`config.mk`:
```
export PLATFORM = asap7
export DESIGN_NAME = gf_2to128_digit_serial_multiplier
export DESIGN_NICKNAME = d
export VERILOG_FILES = /design/src/rtl/gf_2to128_digit_serial_multiplier.sv
export SDC_FILE = /design/constraint.sdc
export NUM_CORES = 2
export LEC_CHECK = 0
export BUFFER_PORTS_ARGS = -buffer_cell BUFx4_ASAP7_75t_R
export CORE_ASPECT_RATIO = 1.4
export CORE_MARGIN = 1.2
export CORE_UTILIZATION = 61
export CORNER = TC
export CTS_CLUSTER_SIZE = 16
export DETAILED_ROUTE_END_ITERATION = 8
export MAX_ROUTING_LAYER = M5
export PLACE_DENSITY = 0.83
export SLEW_MARGIN = 30
export SYNTH_ARGS = -nofsm -noshare
export SYNTH_HDL_FRONTEND = slang
export SYNTH_SLANG_ARGS = --single-unit
```
`constraint.sdc`:
```
# times in ps, capacitances in fF
create_clock -name i_clock -period 510 [get_ports i_clock]
set_input_delay 76.5 -clock i_clock [delete_from_list [all_inputs] [get_ports i_clock]]
set_output_delay 76.5 -clock i_clock [all_outputs]
set_load 10 [all_outputs]
```
`src/rtl/gf_2to128_digit_serial_multiplier.sv`:
```
// ----------------------------------------------------------------------------
// gf_2to128_digit_serial_multiplier
//   Iterative GF(2^128) multiplier for the GHASH datapath. It computes
//   o_data = i_data_x * i_data_h mod (x^128 + x^7 + x^2 + x + 1) in GCM bit
//   order, where bit NB_DATA-1 holds x^0 and bit 0 holds x^127.
//   X is consumed N_SUBPROD bits per cycle in Horner order, starting with the
//   highest-degree digit.
//
// Ports
//   i_clock    : clock; all state updates on the rising edge
//   i_reset    : synchronous, active-high reset
//   i_valid    : operand pair valid
//   o_ready    : block can accept operands (IDLE only)
//   i_data_x   : multiplicand X (GHASH input block)
//   i_data_h   : multiplier H (hash subkey)
//   o_valid    : result valid; held until consumed
//   i_ready    : downstream accepts the result
//   o_data     : product X*H (zero whenever o_valid is low)
//   dbg_state  : current FSM state (0 IDLE, 1 LOAD, 2 RUN, 3 DONE)
//
// Handshake: a transfer occurs on a rising edge where valid and ready are both
// high. Operands are sampled only on the accepting edge. The result and
// o_valid stay put until i_ready is seen; o_ready is low for the whole
// operation, so operands offered while busy are dropped, not queued.
// ----------------------------------------------------------------------------

// Reduction of the digit shifted out below bit 0 of the accumulator.
// Input bit i lands at degree 128 + (N_SUBPROD-1-i) after the shift; its
// reduced form is R * x^(N_SUBPROD-1-i), with R = x^7+x^2+x+1. The per-bit
// terms are elaboration-time constants built with the same multiply-by-x step
// as the datapath, so any overflow past x^127 is folded back again.
module gf_2to128_multiplier_booth1_subrem #(
  parameter int NB_DATA   = 128,
  parameter int N_SUBPROD = 8
) (
  input  logic [N_SUBPROD-1:0] i_data,
  output logic [NB_DATA-1:0]   o_data
);

  localparam logic [NB_DATA-1:0] R_POLY = {8'he1, {(NB_DATA-8){1'b0}}};

  function automatic logic [NB_DATA-1:0] mul_x(input logic [NB_DATA-1:0] v);
    return v[0] ? ((v >> 1) ^ R_POLY) : (v >> 1);
  endfunction

  function automatic logic [NB_DATA-1:0] red_term(input int k);
    logic [NB_DATA-1:0] t;
    t = R_POLY;
    for (int s = 0; s < k; s++) t = mul_x(t);
    return t;
  endfunction

  logic [NB_DATA-1:0] terms [N_SUBPROD];

  for (genvar i = 0; i < N_SUBPROD; i++) begin : g_term
    localparam logic [NB_DATA-1:0] TERM = red_term(N_SUBPROD - 1 - i);
    assign terms[i] = i_data[i] ? TERM : '0;
  end

  always_comb begin
    o_data = '0;
    for (int i = 0; i < N_SUBPROD; i++) o_data = o_data ^ terms[i];
  end

endmodule

module gf_2to128_digit_serial_multiplier #(
  parameter int NB_DATA   = 128,
  parameter int N_SUBPROD = 8
) (
  input  logic               i_clock,
  input  logic               i_reset,
  input  logic               i_valid,
  output logic               o_ready,
  input  logic [NB_DATA-1:0] i_data_x,
  input  logic [NB_DATA-1:0] i_data_h,
  output logic               o_valid,
  input  logic               i_ready,
  output logic [NB_DATA-1:0] o_data,
  output logic [1:0]         dbg_state
);

  localparam int K  = NB_DATA / N_SUBPROD;
  localparam int CW = (K > 1) ? $clog2(K) : 1;
  localparam logic [NB_DATA-1:0] R_POLY = {8'he1, {(NB_DATA-8){1'b0}}};

  if ((NB_DATA != 128) || ((NB_DATA % N_SUBPROD) != 0) || (N_SUBPROD < 7))
  begin : g_bad_config
    $error("gf_2to128_digit_serial_multiplier: unsupported NB_DATA/N_SUBPROD");
  end

  typedef enum logic [1:0] {
    ST_IDLE = 2'd0,
    ST_LOAD = 2'd1,
    ST_RUN  = 2'd2,
    ST_DONE = 2'd3
  } state_t;

  state_t             state, state_nx;
  logic [NB_DATA-1:0] x_q, h_q, z_q;
  logic [NB_DATA-1:0] hx_q [N_SUBPROD];
  logic [NB_DATA-1:0] hx_d [N_SUBPROD];
  logic [CW-1:0]      cnt_q;

  logic [N_SUBPROD-1:0] digit;
  logic [NB_DATA-1:0]   partial;
  logic [NB_DATA-1:0]   overflow_red;
  logic [NB_DATA-1:0]   z_nx;

  function automatic logic [NB_DATA-1:0] mul_x(input logic [NB_DATA-1:0] v);
    return v[0] ? ((v >> 1) ^ R_POLY) : (v >> 1);
  endfunction

  // H * x^m for every bit position of a digit; registered once in LOAD.
  always_comb begin
    logic [NB_DATA-1:0] v;
    v = h_q;
    for (int m = 0; m < N_SUBPROD; m++) begin
      hx_d[m] = v;
      v       = mul_x(v);
    end
  end

  // Digit bit j carries degree (N_SUBPROD-1-j) relative to the digit's lowest
  // degree, so it selects H * x^(N_SUBPROD-1-j).
  assign digit = x_q[int'(cnt_q)*N_SUBPROD +: N_SUBPROD];

  always_comb begin
    partial = '0;
    for (int j = 0; j < N_SUBPROD; j++) begin
      if (digit[j]) partial = partial ^ hx_q[N_SUBPROD-1-j];
    end
  end

  gf_2to128_multiplier_booth1_subrem #(
    .NB_DATA  (NB_DATA),
    .N_SUBPROD(N_SUBPROD)
  ) u_subrem (
    .i_data(z_q[N_SUBPROD-1:0]),
    .o_data(overflow_red)
  );

  // Horner step: Z * x^N (zero-filled shift plus folded overflow) + digit*H.
  assign z_nx = (z_q >> N_SUBPROD) ^ overflow_red ^ partial;

  always_ff @(posedge i_clock) begin
    if (i_reset) state <= ST_IDLE;
    else         state <= state_nx;
  end

  always_comb begin
    state_nx = state;
    case (state)
      ST_IDLE: if (i_valid) state_nx = ST_LOAD;
      ST_LOAD: state_nx = ST_RUN;
      ST_RUN:  if (cnt_q == CW'(K-1)) state_nx = ST_DONE;
      ST_DONE: if (i_ready) state_nx = ST_IDLE;
      default: state_nx = ST_IDLE;
    endcase
  end

  always_ff @(posedge i_clock) begin
    if (i_reset) begin
      x_q   <= '0;
      h_q   <= '0;
      z_q   <= '0;
      cnt_q <= '0;
      for (int m = 0; m < N_SUBPROD; m++) hx_q[m] <= '0;
    end else begin
      case (state)
        ST_IDLE: begin
          if (i_valid) begin
            x_q   <= i_data_x;
            h_q   <= i_data_h;
            z_q   <= '0;
            cnt_q <= '0;
          end
        end
        ST_LOAD: begin
          for (int m = 0; m < N_SUBPROD; m++) hx_q[m] <= hx_d[m];
        end
        ST_RUN: begin
          z_q   <= z_nx;
          cnt_q <= cnt_q + 1'b1;
        end
        default: ;
      endcase
    end
  end

  assign o_ready   = (state == ST_IDLE);
  assign o_valid   = (state == ST_DONE);
  assign o_data    = (state == ST_DONE) ? z_q : '0;
  assign dbg_state = state;

endmodule

```
`asap7_excerpts/config.mk`:
```
# Some lines of asap7/config.mk
# A value set with ?= is a default, which the design's own settings replace.
export DONT_USE_CELLS          = *x1p*_ASAP7* *xp*_ASAP7*
export DONT_USE_CELLS          += SDF* ICG*
export IO_PLACER_H             ?= M4
export IO_PLACER_V             ?= M5
export MIN_ROUTING_LAYER       ?= M2
export MIN_CLK_ROUTING_LAYER   ?= M4
export MAX_ROUTING_LAYER       ?= M7
```
`asap7_excerpts/tech.lef`:
```
# Some lines of asap7/lef/asap7_tech_1x_201209.lef
LAYER M2
  TYPE ROUTING ;
  DIRECTION HORIZONTAL ;
  WIDTH 0.018 ;
  PITCH 0.045 0.036 ;
END M2
LAYER M3
  TYPE ROUTING ;
  DIRECTION VERTICAL ;
  PITCH 0.036 ;
  WIDTH 0.018 ;
END M3
LAYER M4
  TYPE ROUTING ;
  DIRECTION HORIZONTAL ;
  PITCH 0.048 ;
  WIDTH 0.024 ;
END M4
LAYER M5
  TYPE ROUTING ;
  DIRECTION VERTICAL ;
  PITCH 0.048 ;
  WIDTH 0.024 ;
END M5
LAYER M6
  TYPE ROUTING ;
  DIRECTION HORIZONTAL ;
  PITCH 0.064 ;
  WIDTH 0.032 ;
END M6
LAYER M7
  TYPE ROUTING ;
  DIRECTION VERTICAL ;
  PITCH 0.064 ;
  WIDTH 0.032 ;
  TYPE ROUTING ;
  DIRECTION VERTICAL ;
END M7
# Some lines of asap7/lef/asap7sc7p5t_28_R_1x_220121a.lef
SITE asap7sc7p5t
  CLASS CORE ;
  SIZE 0.054 BY 0.270 ;
END asap7sc7p5t
```
`asap7_excerpts/setRC.tcl`:
```
# Some lines of asap7/setRC.tcl
# kohm/um and fF/um, for estimates until the routed wires are extracted.
set_layer_rc -layer M2 -resistance 4.62311E-02 -capacitance 1.84542E-01
set_layer_rc -layer M3 -resistance 3.63251E-02 -capacitance 1.53955E-01
set_layer_rc -layer M4 -resistance 2.03083E-02 -capacitance 1.89434E-01
set_layer_rc -layer M5 -resistance 1.93005E-02 -capacitance 1.71593E-01
set_layer_rc -layer M6 -resistance 1.18619E-02 -capacitance 1.76146E-01
set_layer_rc -layer M7 -resistance 1.25311E-02 -capacitance 1.47030E-01
set_wire_rc -signal -resistance 3.23151E-02 -capacitance 1.73323E-01
set_wire_rc -clock -resistance 5.13971E-02 -capacitance 1.44549E-01
```
`asap7_excerpts/cells.lib`:
```
/* Parts of the Liberty data used for synthesis and timing (excerpt, values as in the source).
   Cells: for some kinds of gate, the type with the most total area after synthesis. Some cells of
   the worst setup path after synthesis are included. Delay tables are given for some arcs of that
   path. Of an arc's conditions, only those that set its delay on the path are kept. Units and
   nominal conditions, the same in each file, are given once. Everything else is left out. */
/* asap7/lib/NLDM/asap7sc7p5t_OA_RVT_TT_nldm_211120.lib.gz */
library (asap7sc7p5t_OA_RVT_TT_nldm_211120) {
  delay_model : table_lookup;
  capacitive_load_unit (1,ff);
  leakage_power_unit : "1pW";
  time_unit : "1ps";
  voltage_unit : "1V";
  input_threshold_pct_fall : 50;
  input_threshold_pct_rise : 50;
  nom_temperature : 25;
  nom_voltage : 0.7;
  output_threshold_pct_fall : 50;
  output_threshold_pct_rise : 50;
  slew_lower_threshold_pct_fall : 10;
  slew_lower_threshold_pct_rise : 10;
  slew_upper_threshold_pct_fall : 90;
  slew_upper_threshold_pct_rise : 90;
  operating_conditions (PVT_0P7V_25C) {
    process : 1;
    temperature : 25;
    voltage : 0.7;
  }
  lu_table_template (delay_template_7x7_x1) {
    variable_1 : input_net_transition;
    variable_2 : total_output_net_capacitance;
  }
  cell (OAI22x1_ASAP7_75t_R) {
    area : 0.1458;
    leakage_power () {
      value : 175.944;
    }
    pin (Y) {
      direction : output;
      function : "(!A1 * !A2) + (!B1 * !B2)";
      timing () {
        related_pin : "B1";
        timing_sense : negative_unate;
        timing_type : combinational;
        when : "(A1 * A2 * !B2)";
        cell_rise (delay_template_7x7_x1) {
          index_1 ("5, 10, 20, 40, 80, 160, 320");
          index_2 ("0.72, 1.44, 2.88, 5.76, 11.52, 23.04, 46.08");
          values ( \
            "12.1589, 14.997, 20.6218, 31.7974, 54.1219, 98.6756, 187.822", \
            "13.4976, 16.3431, 21.9972, 33.1611, 55.5217, 100.104, 189.222", \
            "16.0716, 18.9829, 24.6691, 35.9012, 58.2005, 102.816, 191.979", \
            "20.0724, 23.5159, 29.8229, 41.0828, 63.6485, 108.322, 197.21", \
            "25.8012, 30.104, 37.6969, 51.0261, 74.3839, 118.89, 208.129", \
            "33.9399, 39.559, 49.408, 65.8228, 93.3456, 140.7, 230.165", \
            "45.9407, 53.0924, 65.8847, 86.9499, 121.151, 178.092, 272.694" \
          );
        }
      }
    }
    pin (A1) {
      direction : input;
      capacitance : 1.07027;
    }
    pin (A2) {
      direction : input;
      capacitance : 1.2082;
    }
    pin (B1) {
      direction : input;
      capacitance : 0.978748;
    }
    pin (B2) {
      direction : input;
      capacitance : 1.12179;
    }
  }
}
/* asap7/lib/NLDM/asap7sc7p5t_SEQ_RVT_TT_nldm_220123.lib */
library (asap7sc7p5t_SEQ_RVT_TT_nldm_220123) {
  cell (DFFHQNx1_ASAP7_75t_R) {
    area : 0.2916;
    leakage_power () {
      value : 229.737;
    }
    pin (QN) {
      direction : output;
      function : "IQN";
    }
    pin (CLK) {
      direction : input;
      capacitance : 0.474736;
    }
    pin (D) {
      direction : input;
      capacitance : 0.558822;
    }
    ff (IQN,IQNN) {
      clocked_on : "CLK";
      next_state : "!D";
    }
  }
}
/* asap7/lib/NLDM/asap7sc7p5t_SIMPLE_RVT_TT_nldm_211120.lib.gz */
library (asap7sc7p5t_SIMPLE_RVT_TT_nldm_211120) {
  lu_table_template (delay_template_7x7_x1) {
    variable_1 : input_net_transition;
    variable_2 : total_output_net_capacitance;
  }
  cell (AND2x2_ASAP7_75t_R) {
    area : 0.08748;
    pin (Y) {
      direction : output;
      function : "(A * B)";
      timing () {
        related_pin : "B";
        timing_sense : positive_unate;
        timing_type : combinational;
        cell_fall (delay_template_7x7_x1) {
          index_1 ("5, 10, 20, 40, 80, 160, 320");
          index_2 ("1.44, 2.88, 5.76, 11.52, 23.04, 46.08, 92.16");
          values ( \
            "19.0076, 22.1021, 27.4, 37.0981, 55.9564, 93.4625, 168.359", \
            "20.6979, 23.8095, 29.1045, 38.8141, 57.6798, 95.1968, 170.106", \
            "24.3725, 27.4639, 32.7735, 42.4365, 61.305, 98.8263, 173.737", \
            "30.8326, 34.0313, 39.3245, 49.0644, 67.8802, 105.382, 180.273", \
            "39.9316, 43.3393, 48.9381, 58.8166, 77.7734, 115.191, 190.062", \
            "52.7046, 56.5145, 62.5248, 72.6568, 91.5942, 129.17, 203.843", \
            "70.514, 74.9035, 81.5415, 92.181, 111.274, 148.692, 223.792" \
          );
        }
      }
    }
    pin (A) {
      direction : input;
      capacitance : 0.483326;
    }
    pin (B) {
      direction : input;
      capacitance : 0.526322;
    }
  }
  cell (NOR2x1_ASAP7_75t_R) {
    area : 0.08748;
    leakage_power () {
      value : 82.0628;
    }
    pin (Y) {
      direction : output;
      function : "(!A * !B)";
    }
    pin (A) {
      direction : input;
      capacitance : 1.00136;
    }
    pin (B) {
      direction : input;
      capacitance : 1.01718;
    }
  }
  cell (XNOR2x1_ASAP7_75t_R) {
    area : 0.17496;
    leakage_power () {
      value : 232.348;
    }
    pin (Y) {
      direction : output;
      function : "(A * B) + (!A * !B)";
    }
    pin (A) {
      direction : input;
      capacitance : 1.51956;
    }
    pin (B) {
      direction : input;
      capacitance : 1.51635;
    }
  }
  cell (XOR2x2_ASAP7_75t_R) {
    area : 0.16038;
    pin (Y) {
      direction : output;
      function : "(A * !B) + (!A * B)";
      timing () {
        related_pin : "B";
        timing_sense : negative_unate;
        timing_type : combinational;
        when : "A";
        cell_rise (delay_template_7x7_x1) {
          index_1 ("5, 10, 20, 40, 80, 160, 320");
          index_2 ("1.44, 2.88, 5.76, 11.52, 23.04, 46.08, 92.16");
          values ( \
            "32.5345, 36.3248, 42.84, 54.7157, 77.7193, 123.356, 214.509", \
            "34.2749, 38.0655, 44.5554, 56.4433, 79.4343, 125.095, 216.234", \
            "37.7394, 41.5295, 48.0387, 59.902, 82.9035, 128.555, 219.702", \
            "43.6157, 47.4716, 53.9766, 65.8144, 88.7999, 134.452, 225.6", \
            "52.0016, 55.7896, 62.2897, 74.1808, 97.1982, 142.854, 233.986", \
            "63.9462, 67.7605, 74.2719, 86.1931, 109.219, 154.952, 246.014", \
            "81.2097, 85.0174, 91.5746, 103.507, 126.559, 172.199, 263.328" \
          );
        }
      }
    }
    pin (A) {
      direction : input;
      capacitance : 0.920837;
    }
    pin (B) {
      direction : input;
      capacitance : 0.972031;
    }
  }
}
```
=== Cells and area after synthesis, for the excerpt's cell types ===
{| class="wikitable"
|+ Cells by type
! library cell !! number !! area (sq um)
|-
| DFFHQNx1 || 664 || 193.622
|-
| XNOR2x1 || 531 || 92.904
|-
| OAI22x1 || 384 || 55.987
|-
| NOR2x1 || 583 || 51.001
|-
| XOR2x2 || 196 || 31.434
|-
| AND2x2 || 61 || 5.336
|-
| types not in the excerpt (31) || 2175 || 223.089
|-
| total || 4594 || 653.374
|}

=== Cell delays on the worst setup path before layout ===
Ideal clock, no wire load.

* Path kind: register to register
* Clock arrival at the launching flip-flop: 0.0 ps

{| class="wikitable"
|+ Arc by arc
! library cell !! timing arc !! transitions !! input slew (ps) !! fanout !! output load (fF) !! arc delay (ps)
|-
| DFFHQNx1 || CLK->QN || rise->fall || 0.0 || 1 || 2.34 || 54.1
|-
| BUFx12f || A->Y || fall->fall || 31.2 || 8 || 13.13 || 27.9
|-
| BUFx12f || A->Y || fall->fall || 13.8 || 10 || 5.51 || 19.4
|-
| AND2x2 || B->Y || fall->fall || 8.4 || 1 || 0.57 || 18.3
|-
| AO21x1 || B->Y || fall->fall || 7.5 || 1 || 0.54 || 20.7
|-
| AO222x2 || B1->Y || fall->fall || 9.0 || 1 || 0.51 || 39.6
|-
| OR2x2 || A->Y || fall->fall || 12.4 || 1 || 1.20 || 24.7
|-
| BUFx6f || A->Y || fall->fall || 10.4 || 10 || 6.15 || 20.3
|-
| BUFx6f || A->Y || fall->fall || 11.7 || 10 || 5.50 || 20.3
|-
| BUFx3 || A->Y || fall->fall || 11.0 || 10 || 5.70 || 24.6
|-
| AO21x1 || A2->Y || fall->fall || 17.3 || 1 || 0.96 || 23.6
|-
| XOR2x2 || B->Y || fall->rise || 11.8 || 1 || 0.94 || 33.6
|-
| XNOR2x2 || B->Y || rise->fall || 11.0 || 1 || 1.52 || 36.1
|-
| XNOR2x1 || B->Y || fall->fall || 12.3 || 1 || 0.98 || 20.8
|-
| OAI22x1 || B1->Y || fall->rise || 13.5 || 1 || 0.56 || 13.7
|}

* Data arrival time: 397.7 ps
* Data required time: 488.7 ps
* Setup slack: 91.0 ps

==> reports/qor.txt <==
Area growth syn-to-layout: 7.54%
Clock Path Buffers: 3
maxcap violations: 0
DP HPWL: 10.2 mm
share of layout cells above drive strength 1: 38.5%
Seq/Total Area, Yosys: 29.6%
Startpoint Class: flop
vias in the first global route: 37,400
TritonRoute pass-1 iters: 4
Crit path required time: 588 ps
P_leak: 0.699 uW
Die Y: 41.1 um
crit-path max FO: 53
Design Area, Final: 703 um^2
Top FF cell, synth: DFFHQNx1
Final Max Slew Viols: 0
Final Hold Viols: 0
Setup-failing EPs final: 10
Core Util, Final: 66.4%
root buffer cell: BUFx8
flops & latches, synth: 664
Starting Density: 61.8%
Setup crit end kind: flop
DRT iter0 DRCs: 811
pin count of the biggest net entering global routing: 133
global route overflow: 0
row cnt: 142
critical-path cell list: BUFx6f > BUFx3 > BUFx8 > AND2x2 > AO21x1 > AO221x1 > AO21x2 > BUFx24 > OR2x4 > XNOR2x1 > XNOR2x1 > XNOR2x1 > OAI22x1
Yosys warning count: 1
CP peak stage delay: 69 ps
CP arrival: 602 ps
Detail Route Antenna Nets: 0
cts bufs inserted: 47
most used cell, CP: XNOR2x1
Post-route DRC: 0
skew final: 13.0 ps
final wirelength: 14.7 mm
top cell type's share of synthesized area: 29.6%
reg2reg setup slack: -14 ps
CTS tree: built
I/O Buffers: 391
Clock Sinks: 664
CP top delay family: buffers and inverters
max_slew headroom: 35.8%
final std cells w/o fill: 5,091
first-pass GRT wire length: 21.8 mm
Tot GR Track Use: 18.0%
Netlist Area Pre-Place: 653 um^2
Worst IR Drop VDD: 3.13 mV
Die X: 30.1 um
Peak Freq: 1910 MHz
syn avg cell area: 0.142 um^2
top cells by area, synth: DFFHQNx1 (30%), XNOR2x1 (14%), OAI22x1 (8.6%)
worst setup margin: -13.7 ps
Core Area: 1060 um^2
routed wl M3: 7.49 mm
crit path time final: 524 ps
Post-Syn Nets: 4,854
post-DR wirelength/cell: 2.89 um
Setup WS pre-CTS: 31.3 ps
Cells after Synth: 4,594
Yosys cell types: 37
Via density: 8.01
diodes inserted: 0
count leader, synth: DFFHQNx1
CP Buf/Inv Count: 4
Placed Cells: 4,960
routed length on M4: 1.90 mm
Worst-Skew Late Latency: 106 ps
hold_ws: 9.71 ps
Hold Crit Class: input pin to flop
ys async rst share: 0%
I/O pin total: 392
CTS clk-pin slew, worst paths: 15 ps
violations in the final reports: setup timing
GP Congestion: 0.648
nets: 4,982
Least-Margin Pin Slew: 205 ps
Post-synth top cells: DFFHQNx1 (664), NOR2x1 (583), XNOR2x1 (531)
via count: 40,800
wl on M2: 5.02 mm
Placed Area: 676 um^2
Worst path slowest cell: OR2x4
Yosys top cell by area: DFFHQNx1
H-Tree Level Count: 2
final period utilization: 103%
WS Path Type: flop to flop
PwrDens: 5850 nW/um^2
status: finished, violations left
die area: 1240 um^2
-- flip-flops by register name (all words and copies together), names as in the netlist --
signal / cells
hx_q: 274
h_q: 128
x_q: 128
z_q: 128
cnt_q: 4
dbg_state: 2
-- per-stage QoR --
| stage | setup TNS (ps) | total power [uW] |
|---|---|---|
| 3_3_place_gp | 0 | 2900 |
| 2_1_floorplan | 0 | 2780 |
| 3_5_place_dp | 0 | 2920 |
| 6_report | -40.3 | 4110 |
| 4_1_cts | 0 | 4090 |
| 5_1_grt | -22.9 | 4200 |
-- cell families (layout without fill, tap and decap cells) --
logic type             Yosys count  in the layout  share of synthesized area (%)
buffers and inverters          579            720                           7.28
flip-flops                     664            664                           29.6
XOR/XNOR                      1065           1065                           27.3
AND/OR/NAND/NOR               1130           1130                           15.2
AO/OA/AOI/OAI                 1156           1156                           20.5
-- routing by layer --
layer,share of wire [%],track usage [%],vias up
M5,2.1,2.05,0
M3,51,29.0,2945
M1,-,-,14500
M2,34,32.8,23000
M4,13,3.37,275
M7,0,-,-
M6,0,-,0
-- worst reg2reg max path: cells and delay by family, from the launching register on --
family	cells	stage delay, ps
DFF	1	60
buffers and inverters	4	115
AOI/OAI and AO/OA	4	99
and+or+nand+nor	2	149
xor gates and xnor gates	3	74
-- power breakdown --
part,internal (uW),switching (uW)
Clock,629,571
Sequential,1710,147
Combinational,481,573
Total,2820,1290
-- layout by cell type, fill, tap and decap left out, types with 2 or more instances in the layout --
master | netlist | final
OR2x2 | 208 | 207
NOR2x2 | 1 | 18
BUFx24 | 1 | 11
BUFx3 | 54 | 55
OR3x1 | 7 | 7
XOR2x2 | 196 | 196
OAI22x1 | 384 | 384
INVx1 | 81 | 80
AO21x1 | 390 | 387
BUFx2 | 352 | 64
XNOR2x2 | 338 | 338
AO21x2 | 1 | 4
BUFx8 | 3 | 8
XNOR2x1 | 531 | 531
BUFx6f | 39 | 43
CKINVDCx11 | 0 | 2
AO222x2 | 5 | 5
OR2x4 | 8 | 8
BUFx16f | 2 | 46
AOI21x1 | 3 | 3
OAI21x1 | 18 | 18
BUFx4 | 0 | 391
DFFHQNx1 | 664 | 661
AND2x4 | 2 | 5
OA211x2 | 262 | 262
NOR2x1 | 583 | 566
DFFHQNx2 | 0 | 3
BUFx10 | 0 | 13
NAND2x1 | 256 | 256
OA21x2 | 74 | 74
AO221x1 | 5 | 4
AO22x1 | 12 | 12
OR4x1 | 2 | 2
AND2x2 | 61 | 58
-- area by class of cell --
class                           instances  area, um^2
Clock buffer                           58        15.1
Clock inverter                          4        1.52
Fill cell                            5075         355
Inverter                               82        3.81
Multi-Input combinational cell       3351         414
Sequential cell                       664         194
Tap cell                              356        10.4
Timing Repair Buffer                  575        64.5
Timing Repair inverter                  1       0.117
-- final timing paths --
check	startpoint	endpoint	depth (start not counted)
worst min-delay path	i_data_h[52]	h_q[52]	2
worst min register to register	h_q[119]	hx_q[1][496]	1
worst max-delay path	cnt_q[0]	z_q[67]	13
worst max register to register	cnt_q[0]	z_q[67]	13
-- what timing repair did --
action | CTS | global route
hold buffers | 52 | 0
hold endpoints to repair | 54 | 0
setup buffers | 0 | 5
gates resized for setup | 0 | 39
setup endpoints to repair | 0 | 76
Note: power is estimated with default switching activity, not from simulation.
